==> src/rtl/imem_loader_pkg.sv <==
// Shared types and constants for the instruction-memory boot loader.
// The CHK state exists only when IMEM_LOADER_CHECKSUM_EN is defined.
package imem_pkg;

  typedef enum logic [2:0] {
    IDLE,
    LEN,
    DATA,
`ifdef IMEM_LOADER_CHECKSUM_EN
    CHK,
`endif
    DONE,
    ERR
  } loader_state_t;

  localparam int          IMEM_DEPTH = 1024;
  localparam logic [31:0] NOP_INSTR  = 32'h0000_0013;
  localparam int          IMEM_WAW   = $clog2(IMEM_DEPTH);

endpackage

==> src/rtl/imem_loader_byte_packer.sv <==
// Little-endian byte-to-word assembler: the fourth byte completes the word
// combinationally, alongside a one-cycle word_done pulse.
module byte_packer (
  input  logic        clk,
  input  logic        rst,
  input  logic        clr,
  input  logic        en,
  input  logic [7:0]  data,
  output logic [31:0] word,
  output logic        word_done
);

  logic [1:0]  lane;
  logic [23:0] acc;

  always_ff @(posedge clk or posedge rst) begin
    if (rst) begin
      lane <= '0;
      acc  <= '0;
    end else if (clr) begin
      lane <= '0;
      acc  <= '0;
    end else if (en) begin
      case (lane)
        2'd0:    acc[7:0]   <= data;
        2'd1:    acc[15:8]  <= data;
        2'd2:    acc[23:16] <= data;
        default: ;
      endcase
      lane <= lane + 2'd1;
    end
  end

  // The top lane is never stored: the word is consumed the same cycle it completes.
  assign word      = {data, acc};
  assign word_done = en && (lane == 2'd3);

endmodule

==> src/rtl/imem_loader.sv <==
// Boot-time instruction memory writer: length-prefixed little-endian byte frame
// to sequential word writes. Optional trailer checksum: IMEM_LOADER_CHECKSUM_EN.
module imem_loader
  import imem_pkg::*;
#(
  parameter int DEPTH = IMEM_DEPTH,
  parameter int AW    = 32
) (
  input  logic          clk,
  input  logic          rst,
  input  logic          start,
  input  logic          in_valid,
  input  logic [7:0]    in_data,
  output logic          in_ready,
  output logic          we,
  output logic [AW-1:0] wa,
  output logic [31:0]   wd,
  output logic          done,
  output logic          err
);

  localparam int WAW = $clog2(DEPTH);

  loader_state_t  state;
  logic [WAW-1:0] k;
  logic [WAW-1:0] k_last;
  logic           accept;
  logic           arm;
  logic           word_done;
  logic [31:0]    word;
`ifdef IMEM_LOADER_CHECKSUM_EN
  logic [31:0]    sum;
`endif

  assign accept = in_valid && in_ready;
  // start only arms from a resting state; in LEN/DATA/CHK it is ignored.
  assign arm    = start && (state == IDLE || state == DONE || state == ERR);

  byte_packer u_packer (
    .clk       (clk),
    .rst       (rst),
    .clr       (arm),
    .en        (accept),
    .data      (in_data),
    .word      (word),
    .word_done (word_done)
  );

  always_ff @(posedge clk or posedge rst) begin
    if (rst) begin
      state    <= IDLE;
      in_ready <= 1'b0;
      we       <= 1'b0;
      wa       <= '0;
      wd       <= '0;
      done     <= 1'b0;
      err      <= 1'b0;
      k        <= '0;
      k_last   <= '0;
`ifdef IMEM_LOADER_CHECKSUM_EN
      sum      <= '0;
`endif
    end else begin
      we <= 1'b0;
      if (arm) begin
        state    <= LEN;
        in_ready <= 1'b1;
        done     <= 1'b0;
        err      <= 1'b0;
        k        <= '0;
`ifdef IMEM_LOADER_CHECKSUM_EN
        sum      <= '0;
`endif
      end else if (word_done) begin
        case (state)
          LEN: begin
            if (word == 32'd0) begin
`ifdef IMEM_LOADER_CHECKSUM_EN
              state    <= CHK;
`else
              state    <= DONE;
              in_ready <= 1'b0;
              done     <= 1'b1;
`endif
            end else if (word > 32'(DEPTH)) begin
              state    <= ERR;
              in_ready <= 1'b0;
              err      <= 1'b1;
            end else begin
              state  <= DATA;
              k_last <= WAW'(word - 32'd1);
            end
          end
          DATA: begin
            we <= 1'b1;
            wa <= AW'({k, 2'b00});
            wd <= word;
            k  <= k + WAW'(1);
`ifdef IMEM_LOADER_CHECKSUM_EN
            sum <= sum + word;
            if (k == k_last) state <= CHK;
`else
            if (k == k_last) begin
              state    <= DONE;
              in_ready <= 1'b0;
              done     <= 1'b1;
            end
`endif
          end
`ifdef IMEM_LOADER_CHECKSUM_EN
          CHK: begin
            in_ready <= 1'b0;
            if (word == sum) begin
              state <= DONE;
              done  <= 1'b1;
            end else begin
              state <= ERR;
              err   <= 1'b1;
            end
          end
`endif
          default: ;
        endcase
      end
    end
  end

endmodule

==> config.mk <==
export PLATFORM = asap7
export DESIGN_NAME = imem_loader
export DESIGN_NICKNAME = d
export VERILOG_FILES = /design/src/rtl/imem_loader_pkg.sv /design/src/rtl/imem_loader_byte_packer.sv /design/src/rtl/imem_loader.sv
export SDC_FILE = /design/constraint.sdc
export NUM_CORES = 1
export LEC_CHECK = 0
export ABC_AREA = 1
export BUFFER_PORTS_ARGS = -buffer_cell BUFx2_ASAP7_75t_R
export CORE_AREA = 1.5 1.5 17 17.2
export CORNER = TC
export CTS_CLUSTER_DIAMETER = 15
export CTS_CLUSTER_SIZE = 10
export DETAILED_ROUTE_END_ITERATION = 10
export DIE_AREA = 0 0 18.5 18.7
export MAX_ROUTING_LAYER = M5
export PLACE_DENSITY = 0.6
export SYNTH_ARGS = -nofsm -noshare
export SYNTH_HDL_FRONTEND = slang
export SYNTH_HIERARCHICAL = 1
export SYNTH_MINIMUM_KEEP_SIZE = 0
export SYNTH_SLANG_ARGS = --single-unit
==> constraint.sdc <==
# times in ps, capacitances in fF
create_clock -name clk -period 445 [get_ports clk]
set_input_delay 22.25 -clock clk [delete_from_list [all_inputs] [get_ports clk]]
set_output_delay 22.25 -clock clk [all_outputs]
set_load 1 [all_outputs]
==> asap7_excerpts/config.mk <==
# Some lines of asap7/config.mk
# The design's config.mk overrides what is set with ?=.
export DONT_USE_CELLS          = *x1p*_ASAP7* *xp*_ASAP7*
export DONT_USE_CELLS          += SDF* ICG*
export IO_PLACER_H             ?= M4
export IO_PLACER_V             ?= M5
export MIN_ROUTING_LAYER       ?= M2
export MIN_CLK_ROUTING_LAYER   ?= M4
export MAX_ROUTING_LAYER       ?= M7
==> asap7_excerpts/tech.lef <==
# Some lines of asap7/lef/asap7_tech_1x_201209.lef
LAYER M1
  TYPE ROUTING ;
  DIRECTION VERTICAL ;
  PITCH 0.036 ;
  WIDTH 0.018 ;
END M1
LAYER M2
  TYPE ROUTING ;
  DIRECTION HORIZONTAL ;
  WIDTH 0.018 ;
  PITCH 0.045 0.036 ;
END M2
LAYER M3
  TYPE ROUTING ;
  DIRECTION VERTICAL ;
  PITCH 0.036 ;
  WIDTH 0.018 ;
END M3
LAYER M4
  TYPE ROUTING ;
  DIRECTION HORIZONTAL ;
  PITCH 0.048 ;
  WIDTH 0.024 ;
END M4
LAYER M5
  TYPE ROUTING ;
  DIRECTION VERTICAL ;
  PITCH 0.048 ;
  WIDTH 0.024 ;
END M5
LAYER M6
  TYPE ROUTING ;
  DIRECTION HORIZONTAL ;
  PITCH 0.064 ;
  WIDTH 0.032 ;
END M6
LAYER M7
  TYPE ROUTING ;
  DIRECTION VERTICAL ;
  PITCH 0.064 ;
  WIDTH 0.032 ;
  TYPE ROUTING ;
  DIRECTION VERTICAL ;
END M7
# Some lines of asap7/lef/asap7sc7p5t_28_R_1x_220121a.lef
SITE asap7sc7p5t
  CLASS CORE ;
  SIZE 0.054 BY 0.270 ;
END asap7sc7p5t
==> asap7_excerpts/setRC.tcl <==
# Some lines of asap7/setRC.tcl
# Resistance in kohm and capacitance in fF, per um of wire. Final timing uses extracted values instead.
set_layer_rc -layer M2 -resistance 4.62311E-02 -capacitance 1.84542E-01
set_layer_rc -layer M3 -resistance 3.63251E-02 -capacitance 1.53955E-01
set_layer_rc -layer M4 -resistance 2.03083E-02 -capacitance 1.89434E-01
set_layer_rc -layer M5 -resistance 1.93005E-02 -capacitance 1.71593E-01
set_layer_rc -layer M6 -resistance 1.18619E-02 -capacitance 1.76146E-01
set_layer_rc -layer M7 -resistance 1.25311E-02 -capacitance 1.47030E-01
set_wire_rc -signal -resistance 3.23151E-02 -capacitance 1.73323E-01
set_wire_rc -clock -resistance 5.13971E-02 -capacitance 1.44549E-01
==> asap7_excerpts/cells.lib <==
/* Excerpt of the cell library that the flow read, with its values unchanged. Cells: for some kinds
   of gate, the type with the most instances after synthesis of the first run. It also covers part
   of the worst setup path after layout of the first run. Delay tables are given for some arcs of
   that path, cut to the rows and columns near its slews and loads. Of an arc's conditions, only
   those that set its delay on the path are kept. All files have the units and conditions of the
   first. Everything else is left out. */
/* asap7/lib/NLDM/asap7sc7p5t_AO_RVT_TT_nldm_211120.lib.gz */
library (asap7sc7p5t_AO_RVT_TT_nldm_211120) {
  delay_model : table_lookup;
  capacitive_load_unit (1,ff);
  leakage_power_unit : "1pW";
  time_unit : "1ps";
  voltage_unit : "1V";
  nom_temperature : 25;
  nom_voltage : 0.7;
  operating_conditions (PVT_0P7V_25C) {
    process : 1;
    temperature : 25;
    voltage : 0.7;
  }
  lu_table_template (delay_template_7x7_x1) {
    variable_1 : input_net_transition;
    variable_2 : total_output_net_capacitance;
  }
  cell (AO21x1_ASAP7_75t_R) {
    area : 0.08748;
    leakage_power () {
      value : 121.333;
    }
    pin (Y) {
      direction : output;
      function : "(A1 * A2) + (B)";
    }
    pin (A1) {
      direction : input;
      capacitance : 0.556025;
    }
    pin (A2) {
      direction : input;
      capacitance : 0.57002;
    }
    pin (B) {
      direction : input;
      capacitance : 0.570737;
    }
  }
  cell (AOI21x1_ASAP7_75t_R) {
    area : 0.11664;
    pin (Y) {
      direction : output;
      function : "(!A1 * !B) + (!A2 * !B)";
      timing () {
        related_pin : "B";
        timing_sense : negative_unate;
        timing_type : combinational;
        when : "(A1 * !A2)";
        cell_rise (delay_template_7x7_x1) {
          index_1 ("20, 40");
          index_2 ("1.44, 2.88");
          values ( \
            "17.9231, 23.5692", \
            "23.2923, 30.0869" \
          );
        }
      }
    }
    pin (A1) {
      direction : input;
      capacitance : 1.11252;
    }
    pin (A2) {
      direction : input;
      capacitance : 0.963289;
    }
    pin (B) {
      direction : input;
      capacitance : 1.13437;
    }
  }
}
/* asap7/lib/NLDM/asap7sc7p5t_INVBUF_RVT_TT_nldm_220122.lib.gz */
library (asap7sc7p5t_INVBUF_RVT_TT_nldm_211120) {
  lu_table_template (delay_template_7x7_x1) {
    variable_1 : input_net_transition;
    variable_2 : total_output_net_capacitance;
  }
  cell (BUFx3_ASAP7_75t_R) {
    area : 0.08748;
    pin (Y) {
      direction : output;
      function : "A";
      timing () {
        related_pin : "A";
        timing_sense : positive_unate;
        timing_type : combinational;
        cell_fall (delay_template_7x7_x1) {
          index_1 ("20, 40, 80, 160");
          index_2 ("5.76, 11.52, 23.04");
          values ( \
            "27.9728, 34.4761, 47.1618", \
            "34.4179, 41.1153, 53.6814", \
            "43.3931, 50.3196, 63.009", \
            "55.7983, 62.9923, 75.8811" \
          );
        }
      }
    }
    pin (A) {
      direction : input;
      capacitance : 0.62959;
    }
  }
  cell (INVx1_ASAP7_75t_R) {
    area : 0.04374;
    leakage_power () {
      value : 51.1588;
    }
    pin (Y) {
      direction : output;
      function : "!A";
    }
    pin (A) {
      direction : input;
      capacitance : 0.619928;
    }
  }
}
/* asap7/lib/NLDM/asap7sc7p5t_OA_RVT_TT_nldm_211120.lib.gz */
library (asap7sc7p5t_OA_RVT_TT_nldm_211120) {
  lu_table_template (delay_template_7x7_x1) {
    variable_1 : input_net_transition;
    variable_2 : total_output_net_capacitance;
  }
  cell (OAI21x1_ASAP7_75t_R) {
    area : 0.11664;
    leakage_power () {
      value : 140.085;
    }
    pin (Y) {
      direction : output;
      function : "(!A1 * !A2) + (!B)";
      timing () {
        related_pin : "B";
        timing_sense : negative_unate;
        timing_type : combinational;
        when : "(!A1 * A2)";
        cell_rise (delay_template_7x7_x1) {
          index_1 ("20, 40");
          index_2 ("0.72, 1.44");
          values ( \
            "10.0604, 12.2765", \
            "13.3827, 16.5399" \
          );
        }
      }
    }
    pin (A1) {
      direction : input;
      capacitance : 1.1124;
    }
    pin (A2) {
      direction : input;
      capacitance : 0.952497;
    }
    pin (B) {
      direction : input;
      capacitance : 1.25069;
    }
  }
}
/* asap7/lib/NLDM/asap7sc7p5t_SEQ_RVT_TT_nldm_220123.lib */
library (asap7sc7p5t_SEQ_RVT_TT_nldm_220123) {
  cell (DFFASRHQNx1_ASAP7_75t_R) {
    area : 0.37908;
    leakage_power () {
      value : 288.555;
    }
    pin (QN) {
      direction : output;
      function : "IQN";
    }
    pin (CLK) {
      direction : input;
      capacitance : 0.462899;
    }
    pin (D) {
      direction : input;
      capacitance : 0.561679;
    }
    pin (RESETN) {
      direction : input;
      capacitance : 0.73979;
    }
    pin (SETN) {
      direction : input;
      capacitance : 1.07945;
    }
    ff (IQN,IQNN) {
      clear : "!SETN";
      clocked_on : "CLK";
      next_state : "!D";
      preset : "!RESETN";
    }
  }
}
/* asap7/lib/NLDM/asap7sc7p5t_SIMPLE_RVT_TT_nldm_211120.lib.gz */
library (asap7sc7p5t_SIMPLE_RVT_TT_nldm_211120) {
  lu_table_template (delay_template_7x7_x1) {
    variable_1 : input_net_transition;
    variable_2 : total_output_net_capacitance;
  }
  cell (NAND2x1_ASAP7_75t_R) {
    area : 0.08748;
    pin (Y) {
      direction : output;
      function : "(!A) + (!B)";
      timing () {
        related_pin : "B";
        timing_sense : negative_unate;
        timing_type : combinational;
        cell_rise (delay_template_7x7_x1) {
          index_1 ("10, 20");
          index_2 ("0.72, 1.44, 2.88");
          values ( \
            "10.162, 13.1686, 19.0423", \
            "13.3084, 16.7799, 22.6515" \
          );
        }
      }
    }
    pin (A) {
      direction : input;
      capacitance : 0.990183;
    }
    pin (B) {
      direction : input;
      capacitance : 0.990331;
    }
  }
  cell (NOR2x1_ASAP7_75t_R) {
    area : 0.08748;
    leakage_power () {
      value : 82.0628;
    }
    pin (Y) {
      direction : output;
      function : "(!A * !B)";
    }
    pin (A) {
      direction : input;
      capacitance : 1.00136;
    }
    pin (B) {
      direction : input;
      capacitance : 1.01718;
    }
  }
}
# ---- The excerpt's cells in the synthesized netlist of the first run
# lib_cell n total_area_um2
set synth_cell_usage {}
lappend synth_cell_usage {INVx1 134 5.861}
lappend synth_cell_usage {DFFASRHQNx1 95 36.013}
lappend synth_cell_usage {OAI21x1 64 7.465}
lappend synth_cell_usage {NOR2x1 64 5.599}
lappend synth_cell_usage {AO21x1 50 4.374}
lappend synth_cell_usage {NAND2x1 24 2.100}
lappend synth_cell_usage {AOI21x1 5 0.583}
lappend synth_cell_usage {BUFx3 2 0.175}
lappend synth_cell_usage {{other types (24)} 168 20.427}
lappend synth_cell_usage {{all cells} 606 82.596}

# ---- Slew, load and delay along the final worst setup path of the first run
# Loads are pin plus wire capacitance. Wire resistance can move a delay away from a plain table lookup.
dict set report layout_launch {
  path_type {register -> register}
  launch_clk_at_ps 66.1
}
# lib_cell arc edges input_wire_delay_ps input_transition_ps fanout load_fF arc_delay_ps t_out_ps
set layout_path_arcs {}
lappend layout_path_arcs {DFFASRHQNx1 {CLK to QN} {rise to rise} 0.0 28.2 4 3.61 75.9 142.0}
lappend layout_path_arcs {INVx1 {A to Y} {rise to fall} 0.1 46.4 1 1.03 16.0 158.0}
lappend layout_path_arcs {NAND2x1 {B to Y} {fall to rise} 0.1 17.6 2 1.66 16.8 174.9}
lappend layout_path_arcs {NAND2x1 {B to Y} {rise to fall} 0.1 26.7 1 2.09 16.6 191.6}
lappend layout_path_arcs {NAND2x2 {B to Y} {fall to rise} 0.2 20.5 9 10.15 31.1 222.9}
lappend layout_path_arcs {INVx2 {A to Y} {rise to fall} 0.2 53.7 15 18.07 48.5 271.7}
lappend layout_path_arcs {BUFx3 {A to Y} {fall to fall} 3.1 74.3 7 7.72 44.1 318.8}
lappend layout_path_arcs {AOI21x1 {B to Y} {fall to rise} 0.5 25.0 2 1.52 19.6 338.9}
lappend layout_path_arcs {BUFx3 {A to Y} {rise to rise} 0.2 27.9 8 9.11 33.2 372.3}
lappend layout_path_arcs {OAI21x1 {A2 to Y} {rise to fall} 1.3 32.5 1 1.32 15.2 388.7}
lappend layout_path_arcs {OAI21x1 {B to Y} {fall to rise} 0.1 22.2 1 0.66 10.2 399.1}
dict set report layout_path_end {
  t_arrival_ps 399.1
  required_ps 492.6
  slack_ps 93.5
}

==> flow_summary.yaml, run 1 <==
logic_synthesis:
  avgSynthCellArea_um2: 0.1363
  ys_warn_count: 33
  yosys.area_share.adder: 0
  synth_seq_cells: 95
  ys_seq_area_frac: 0.4360
  yosys.area_share.simple: 0.2397
  synth_comb_area_leader: "simple AND/OR/NAND/NOR gates"
  synth_compound_area_frac: 0.1576
  syn_area_um2: 82.60
  synth-xor-area-share: 0.03301
  synth_cells: 606
  yosysUniqueCellTypes: 32
clocking:
  clockBufferDepth: 2
  cts_setup_buffers: 0
  cts_max_level: 3
  clkSlewWorstSetupHoldPaths_ps: 28
  cts_resized: 0
  clock-sinks: 95
  tritoncts.num_buffers: 9
  clock_latency_ps: 67
  cts_root_buf: "BUFx4"
  cts_tree: "done"
timing:
  max-slew-margin-rel: 0.2960
  finalHoldViolCount: 0
  final-max-slew-violation-count: 0
  tightestPinTransition_ps: 225.3
  setup_viol: 0
  max_freq_mhz: 2845
  rsz0062_at_grt: "false"
  period_minus_slack_ps: 351.5
  worst_slack_ps: 93.47
  finalClockSkew_ps: 5.243
  period_share: 0.7899
  fin_setup_tns_ps: 0
drt:
  wl_um: 1558
  drtAntennaViolNets: 0
  drtPass1Iterations: 4
  vias: 5074
  drc: 0
  avgViaCountPerCell: 5.799
  drt_iter0_drc: 56
  m3WireLength_um: 761
  wl_m4_um: 85
  routedWlPerCell_um: 1.781
  wl_m2_um: 630
placed_design:
  dp_hpwl_um: 1197
  gp_congestion: 0.5970
  dp_slack_ps: 93.84
  port_buffers: 57
setup_path:
  arrival_ps: 399
  cp_max_fo: 15
  regToRegStartpoint: "state[0]$_DFFE_PP0P_"
  critPathLaunch: "state[0]$_DFFE_PP0P_"
  cp-start-kind: "register"
  cp_data_required_time_ps: 493
  crit_type: "reg -> reg"
  end_kind: "register"
floorplan:
  die_w_um: 18.50
  std_cell_rows: 57
  ioPinCount: 80
  die_h_um: 18.70
  fp.dieArea_um2: 346.0
  coreArea_um2: 237.7
  initial_core_util: 0.3475
grt:
  grt_overflow: 0
  grt_pass1_vias: 4810
  grt_pass1_wl_um: 2492
  grt_max_degree: 59
  grt_use_total: 0.07329
finish:
  nets: 768
  final_cell_mix: "INVx1, DFFASRHQNx1, TIEHIx1"
  antenna_cells: 0
  num-fill-cells: 1207
  multi_input_area_um2: 35.55
  area_growth_pct: 13.29
  mostFrequentLayoutCell: "INVx1"
  seqCellArea_um2: 36.01
  drive_above_1_share: 0.2102
hold_path:
  min_from: "in_valid"
  hp-class: "in -> reg"
power_and_ir_drop:
  peakVddDrop_mv: 1.120
  p_leak_nw: 73.20
  power_per_cell_area_nw_per_um2: 3293
status:
  status: "finished, final reports clean"
run:
  cap_violations: 0
## worst paths after layout
kind | end | slack (ps) | cells past startpoint
max in group asynchronous | wd[9]$_DFFE_PP0P_ | 343 | 5
min in group asynchronous | wd[21]$_DFFE_PP0P_ | 11 | 5
setup / recovery | u_packer/acc[0]$_DFFE_PP0P_ | 93 | 10
setup reg to reg | u_packer/acc[0]$_DFFE_PP0P_ | 93 | 10
hold / removal | u_packer/lane[0]$_DFFE_PP0P_ | 5 | 3
hold reg to reg | u_packer/acc[22]$_DFFE_PP0P_ | 55 | 1
## synthesized netlist by cell type
cell type / instances / area, um^2
AND2x2: 4 / 0.3499
AND3x1: 31 / 2.712
AO21x1: 50 / 4.374
AOI211x1: 1 / 0.1750
AOI21x1: 5 / 0.5832
BUFx10: 1 / 0.2041
BUFx12f: 1 / 0.2624
BUFx2: 41 / 2.989
BUFx3: 2 / 0.1750
BUFx4f: 2 / 0.2333
BUFx6f: 6 / 0.8748
DFFASRHQNx1: 95 / 36.01
INVx1: 134 / 5.861
INVx2: 4 / 0.2333
INVx3: 1 / 0.07290
NAND2x1: 24 / 2.100
NAND2x2: 17 / 2.479
NAND3x1: 12 / 1.925
NAND3x2: 10 / 2.916
NOR2x1: 64 / 5.599
NOR2x2: 6 / 0.8748
NOR3x1: 3 / 0.4811
OA211x2: 1 / 0.1166
OA21x2: 3 / 0.3062
OAI21x1: 64 / 7.465
OR2x2: 2 / 0.1750
OR3x1: 1 / 0.08748
OR4x1: 1 / 0.1021
TIEHIx1: 2 / 0.08748
TIELOx1: 1 / 0.04374
XNOR2x2: 3 / 0.4811
XOR2x2: 14 / 2.245
## report_power, final
| group | total (mW) | switching (mW) | internal (mW) | leakage [nW] |
|---|---|---|---|---|
| sequential | 0.148 | 0 | 0.148 | 14.4 |
| combinational | 0.0210 | 0.0173 | 0.00365 | 57.0 |
| clock | 0.140 | 0.0884 | 0.0512 | 1.82 |
| total | 0.308 | 0.106 | 0.202 | 73.2 |
## worst max-delay path, cell delays in order (launching register included)
cell and delay [ps]:
DFFASRHQNx1 76, INVx1 16, NAND2x1 17, NAND2x1 17, NAND2x2 31, INVx2 49, BUFx3 44, AOI21x1 20
BUFx3 33, OAI21x1 15, OAI21x1 10
## flip-flops by register name, indices dropped and copies added (netlist names)
signal,flops
u_packer/lane,2
in_ready,1
k_last,10
done,1
wa,10
we,1
k,10
state,3
err,1
u_packer/acc,24
wd,32
## per-layer routing
metal  share of wire  vias to the layer above  global-route usage
M1                 -                     1985                   -
M2              0.40                     2824              0.1260
M3              0.49                      190              0.1126
M4             0.055                       75             0.01536
M5             0.052                        0             0.02097
M6                 0                        0                   -
M7                 0                        -                   -
## timing repair
| action | CTS | global route |
|---|---|---|
| hold buffers | 11 | 0 |
| setup endpoints to repair | 0 | 0 |
| endpoints found under the hold margin | 21 | 0 |
## layout make-up
type                            count  area share
Multi-Input combinational cell    316      0.3799
Inverter                          139     0.06606
Sequential cell                    95      0.3849
Clock buffer                       11     0.01246
Tie cell                          117     0.05469
Tap cell                          114     0.03553
Clock inverter                      5    0.004207
Timing Repair Buffer               78     0.06232
## per-stage QoR
step           instance area [um^2]  utilization  total power [mW]  hold slack, ps  std cells
2_1_floorplan                 87.58            -            0.1720           46.02        720
3_3_place_gp                  91.21       0.3838            0.1721           38.04        848
3_5_place_dp                  91.21       0.3838            0.1721           38.53        848
4_1_cts                       93.57       0.3937            0.3111           2.751        875
5_1_grt                       93.57       0.3937            0.3204          0.9639        875
6_report                      93.57       0.3937            0.3082           5.254        875
## kinds of logic (layout without fill, tap and decap cells)
logic type	Yosys count	in the layout
compound gates	124	124
simple gates	175	175
flops	95	95
xor+xnor	17	17
buf+inv	192	233
other cells	3	117
Power figures use the tool's default switching activity.
==> inputs of run 2 (changes only) <==
- ABC_AREA: 1 -> 0
- CORE_AREA: 1.5 1.5 17 17.2 -> 1.5 1.5 16.4 16.6
- DIE_AREA: 0 0 18.5 18.7 -> 0 0 17.9 18.1
- PLACE_DENSITY: 0.6 -> 0.62
- clock period: 445 -> 308 ps (I/O delays scaled with it)
==> flow_summary.yaml, run 2 <==
timing:
  tightestPinTransition_ps: 224.3
  period_share: 1.038
  final-max-slew-violation-count: 0
  setup_viol: 2
  finalClockSkew_ps: 5.150
  hold_slack_ps: 4.533
  max_freq_mhz: 3128
  rsz0062_at_grt: "true"
  period_minus_slack_ps: 319.6
  max-slew-margin-rel: 0.2990
  fin_setup_tns_ps: -13.81
  worst_slack_ps: -11.64
  finalHoldViolCount: 0
clocking:
  cts_max_level: 3
  tritoncts.num_buffers: 9
  clock-sinks: 95
  clockBufferDepth: 2
  clock_latency_ps: 67
  clkSlewWorstSetupHoldPaths_ps: 28
  cts_root_buf: "BUFx4"
  cts_tree: "done"
drt:
  routedWlPerCell_um: 1.715
  drtPass1Iterations: 4
  avgViaCountPerCell: 6.011
  m3WireLength_um: 750
  drc: 0
  wl_m2_um: 574
  vias: 5127
  drt_iter0_drc: 111
  wl_m4_um: 92
  wl_um: 1463
  drtAntennaViolNets: 0
setup_path:
  slowest_stage: "DFFASRHQNx1"
  critPathMaxStageDelay_ps: 63
  crit_top_cell: "OR5x1"
  end_kind: "register"
  cp-start-kind: "register"
  worstPathCellList: "INVx2 > AND2x4 > AND3x4 > NAND2x2 > OR5x1 > OR5x1 > XOR2x2 > AND2x2"
  cp_data_required_time_ps: 358
  arrival_ps: 370
  crit_type: "reg -> reg"
  cp_max_fo: 4
run:
  cap_violations: 0
finish:
  drive_above_1_share: 0.3378
  nets: 750
  num-fill-cells: 1153
  final_cell_mix: "DFFASRHQNx1, TIEHIx1, INVx1"
  final_area_um2: 92.29
  antenna_cells: 0
  area_growth_pct: 21.64
  top_register: "wd"
  top_regs: "wd: 32 flops, u_packer/acc: 24 flops"
  largest_register_ffs: 32
floorplan:
  initial_core_util: 0.3441
  coreArea_um2: 220.5
  std_cell_rows: 55
  die_w_um: 17.90
  ioPinCount: 80
  fp.dieArea_um2: 324.0
  die_h_um: 18.10
placed_design:
  dpl_cell_area_um2: 88.65
  gp_congestion: 0.6061
  dp_hpwl_um: 1129
  port_buffers: 57
status:
  status: "finished, violations left"
  violations: "setup timing"
grt:
  grt_max_degree: 36
  grt_use_total: 0.07259
  grt_overflow: 0
  grt_pass1_wl_um: 2355
  grt_pass1_vias: 4736
logic_synthesis:
  synth_flop_cell: "DFFASRHQNx1"
  synth.most_common_cell: "DFFASRHQNx1"
  avgSynthCellArea_um2: 0.1400
  ys_seq_area_frac: 0.4746
  synth_seq_cells: 95
  synthArstFlopShare: 1.000
  synth.area.top_cells: "DFFASRHQNx1, NAND2x1, OA21x2"
  syn_area_um2: 75.87
  ys_warn_count: 33
  yosys.area.top_type_share: 0.4746
  yosysUniqueCellTypes: 36
  synthTopCellsByCount: "DFFASRHQNx1, INVx1, NAND2x1"
  synth_cells: 542
  synth_top_cell_by_area: "DFFASRHQNx1"
hold_path:
  hp-class: "in -> reg"
power_and_ir_drop:
  p_leak_nw: 85.69
  power_per_cell_area_nw_per_um2: 5617
  peakVddDrop_mv: 2.049
[run 2: cell types whose count changed in the layout (fill, tap and decap cells not counted), moves of 12 or more]
cell / change
OA21x2: +44
AND3x1: -24
AO21x1: -39
OAI21x1: -48
OR3x1: +18
BUFx3: +33
OR2x2: +12
INVx1: -47
NAND2x1: +33
NAND3x1: -12
NOR2x1: -54
NAND2x2: -14
OR4x1: +26
[run 2: kinds of logic (layout without fill, tap and decap cells)]
logic type	after synthesis	in the layout	synth area share
buffers and inverters	151	238	0.1124
flip-flops	95	95	0.4746
XOR/XNOR	19	19	0.04016
AO/OA/AOI/OAI	110	110	0.1687
other	3	117	0.001729
AND/OR/NAND/NOR	164	164	0.2023
[run 2: worst max-delay path, delay by kind of cell (launching register included)]
kind | cells | cell delay, ps
xor+xnor | 1 | 38
buf+inv | 1 | 13
flops | 1 | 63
simple gates | 6 | 189
[run 2: power breakdown]
part	internal [mW]	switching, mW	total (mW)
Combinational	0.00624	0.0228	0.0291
Sequential	0.286	0	0.286
Clock	0.0768	0.126	0.203
Total	0.369	0.149	0.518
[run 2: through the flow]
stage | instances | worst slack (ps) | util | power, mW
global placement | 812 | -12.62 | 0.4020 | 0.3211
finish | 853 | -11.64 | 0.4185 | 0.5184
floorplan | 656 | -34.63 | - | 0.3211
CTS | 847 | -10.27 | 0.4157 | 0.5224
detailed placement | 812 | -13.16 | 0.4020 | 0.3212
global route | 853 | -16.04 | 0.4185 | 0.5365
[run 2: routing by layer]
metal	track usage	vias up	part of all wire
M7	-	-	0
M3	0.1148	225	0.51
M2	0.1268	2835	0.39
M6	-	0	0
M5	0.01364	0	0.031
M1	-	2011	-
M4	0.01584	56	0.063
[run 2: final timing paths]
check | from | endpoint | slack, ps | cells past startpoint
worst max-delay path | in_ready$_DFFE_PP0P_ | k[7]$_DFFE_PP0P_ | -12 | 8
worst min-delay path | in_data[7] | u_packer/acc[7]$_DFFE_PP0P_ | 5 | 5
worst max register to register | in_ready$_DFFE_PP0P_ | k[7]$_DFFE_PP0P_ | -12 | 8
worst min register to register | done$_DFFE_PP0P_ | done$_DFFE_PP0P_ | 59 | 1
max in group asynchronous | rst | wa[4]$_DFFE_PP0P_ | 208 | 5
min in group asynchronous | rst | wd[15]$_DFFE_PP0P_ | 9 | 4
[run 2: cell type report]
cell class,instances,area [um^2],share of cell area
clock inverter,4,0.3645,0.003949
sequential,95,36.01,0.3902
tap,110,3.208,0.03476
clock buffer,12,1.239,0.01343
tie,117,5.118,0.05545
inverter,94,4.243,0.04597
timing repair buffer,128,10.61,0.1150
multi-input combinational,293,31.49,0.3412
[run 2: repair_timing]
action,4_1_cts,5_1_grt
pin swaps,10,8
hold buffers,18,0
endpoints found under the hold margin,61,0
setup buffers,1,5
gates cloned,0,1
gates resized for setup,1,3
endpoints found under the setup margin,9,29
==> inputs of run 3 (changes only) <==
- CORE_AREA: 1.5 1.5 16.4 16.6 -> 1.5 1.5 13.6 13.8
- CTS_CLUSTER_SIZE: 10 -> 30
- DIE_AREA: 0 0 17.9 18.1 -> 0 0 15.1 15.3
- PLACE_DENSITY: 0.62 -> 0.84
==> flow_summary.yaml, run 3 (synthesized netlist as in run 2, its figures left out) <==
clocking:
  cts_tree: "done"
  clockBufferDepth: 2
  tritoncts.num_buffers: 9
  clkSlewWorstSetupHoldPaths_ps: 27
  clock_latency_ps: 67
  cts_max_level: 3
  clock-sinks: 95
  cts_root_buf: "BUFx4"
setup_path:
  worstPathCellList: "INVx2 > AND2x4 > AND3x4 > NAND2x2 > OR5x1 > OR5x1 > XOR2x2 > AND2x2"
  critPathTopFamily: "simple AND/OR/NAND/NOR gates"
  cp_max_fo: 3
  crit_buf_inv: 1
  arrival_ps: 370
  cp_data_required_time_ps: 357
  critPathLaunch: "in_ready$_DFFE_PP0P_"
  crit_top_cell: "OR5x1"
  regToRegStartpoint: "in_ready$_DFFE_PP0P_"
  cp-start-kind: "register"
  critPathMaxStageDelay_ps: 64
  crit_type: "reg -> reg"
  slowest_stage: "DFFASRHQNx1"
  end_kind: "register"
timing:
  setup_viol: 6
  final-max-slew-violation-count: 0
  finalHoldViolCount: 0
  period_share: 1.041
  rsz0062_at_grt: "true"
  max_freq_mhz: 3119
  max-slew-margin-rel: 0.3141
  finalClockSkew_ps: 5.756
  worst_slack_ps: -12.63
  period_minus_slack_ps: 320.6
  tightestPinTransition_ps: 219.5
finish:
  layout.cells.non_filler: 847
  drive_above_1_share: 0.3514
  multi_input_area_um2: 31.55
  num-fill-cells: 677
  nets: 764
  final_cell_mix: "DFFASRHQNx1, TIEHIx1, INVx1"
  final_area_um2: 94.01
  top_regs: "wd: 32 flops, u_packer/acc: 24 flops"
  seqCellArea_um2: 36.01
  area_growth_pct: 23.91
  antenna_cells: 0
  largest_register_ffs: 32
  top_register: "wd"
drt:
  drtPass1Iterations: 4
  top_layer: "M5"
  wl_um: 1489
  routedWlPerCell_um: 1.758
  vias: 5387
  wl_m2_um: 496
  m3WireLength_um: 804
  avgViaCountPerCell: 6.360
  drt_iter0_drc: 192
  drtAntennaViolNets: 0
  drc: 0
  wl_m4_um: 126
floorplan:
  initial_core_util: 0.5186
  coreArea_um2: 146.3
  ioPinCount: 80
  die_w_um: 15.10
  die_h_um: 15.30
  fp.dieArea_um2: 231.0
  std_cell_rows: 45
power_and_ir_drop:
  switching_share: 0.2563
  p_switching_mw: 0.1398
  power.share.sequential: 0.525
  power_per_cell_area_nw_per_um2: 5802
  p_leak_nw: 91.23
  peakVddDrop_mv: 1.914
  p_comb_frac: 0.055
  power.internal_mw: 0.4056
  clkPwrFrac: 0.419
grt:
  grt_overflow: 0
  grt_pass1_vias: 4945
  grt_pass1_wl_um: 2314
  grt_use_total: 0.1004
  grt_max_degree: 56
placed_design:
  dp_hpwl_um: 1082
  gp_congestion: 0.5613
  dpl_cell_area_um2: 87.98
  port_buffers: 57
  numPlacedInstances: 791
run:
  cap_violations: 0
status:
  status: "finished, violations left"
  violations: "setup timing"
hold_path:
  hp-class: "in -> async"
-- run 3: cell types whose count changed in the layout (fill, tap and decap cells not counted), sizes merged --
cell | before | now
BUF | 140 | 157
INV | 98 | 95
-- run 3: per-layer routing --
metal	GRT usage	vias up
M7	-	-
M6	-	0
M5	0.02758	0
M4	0.02334	68
M3	0.1689	334
M2	0.1546	2946
M1	-	2039
-- run 3: metrics by stage --
stage / hold slack (ps) / setup TNS [ps] / util / setup WS (ps) / power, mW
6_report: 4.567 / -27.19 / 0.6426 / -12.63 / 0.5455
5_1_grt: 0.6603 / -136.5 / 0.6426 / -17.37 / 0.5626
4_1_cts: 0.9977 / -11.25 / 0.6282 / -8.494 / 0.5464
3_5_place_dp: 34.80 / -14.95 / 0.6013 / -12.89 / 0.3206
3_3_place_gp: 33.83 / -8.479 / 0.6013 / -8.479 / 0.3203
2_1_floorplan: 32.25 / -285.6 / - / -34.63 / 0.3211
-- run 3: cell type report --
| class | count | share of cell area |
|---|---|---|
| inverters | 94 | 0.04498 |
| clock buffers | 15 | 0.01985 |
| well taps | 90 | 0.02792 |
| repair buffers | 142 | 0.1331 |
| clock inverters | 1 | 0.001086 |
| tie cells | 117 | 0.05444 |
| multi-input cells | 293 | 0.3356 |
| flip-flops and latches | 95 | 0.3831 |
-- run 3: path summary, 6_finish.rpt --
path                                           endpoint  slack [ps]  cells after the start
setup / recovery                       k[7]$_DFFE_PP0P_         -13                      8
hold / removal                       wd[12]$_DFFE_PP0P_           5                      5
setup reg to reg                       k[7]$_DFFE_PP0P_         -13                      8
hold reg to reg                        done$_DFFE_PP0P_          58                      1
max in group asynchronous   u_packer/acc[9]$_DFFE_PP0P_         248                      3
min in group clk           u_packer/acc[19]$_DFFE_PP0P_           5                      5
-- run 3: repair_timing --
action / 4_1_cts / 5_1_grt
setup endpoints to repair: 10 / 59
endpoints found under the hold margin: 46 / 2
setup buffers: 5 / 9
hold buffers: 21 / 2
pin swaps: 5 / 15
gates resized for setup: 0 / 15
gates cloned: 0 / 3
-- run 3: tightest hold or removal path, stage by stage --
cell    delay [ps]
BUFx2           15
BUFx2           18
BUFx2           19
INVx2            8
BUFx10          28
-- run 3: power by group through the flow --
stage | clock [mW] | sequential (mW) | combinational, mW
floorplan | 0 | 0.297 | 0.0240
global placement | 0 | 0.296 | 0.0240
detailed placement | 0 | 0.296 | 0.0242
CTS | 0.231 | 0.287 | 0.0287
global route | 0.244 | 0.286 | 0.0325
finish | 0.229 | 0.287 | 0.0302
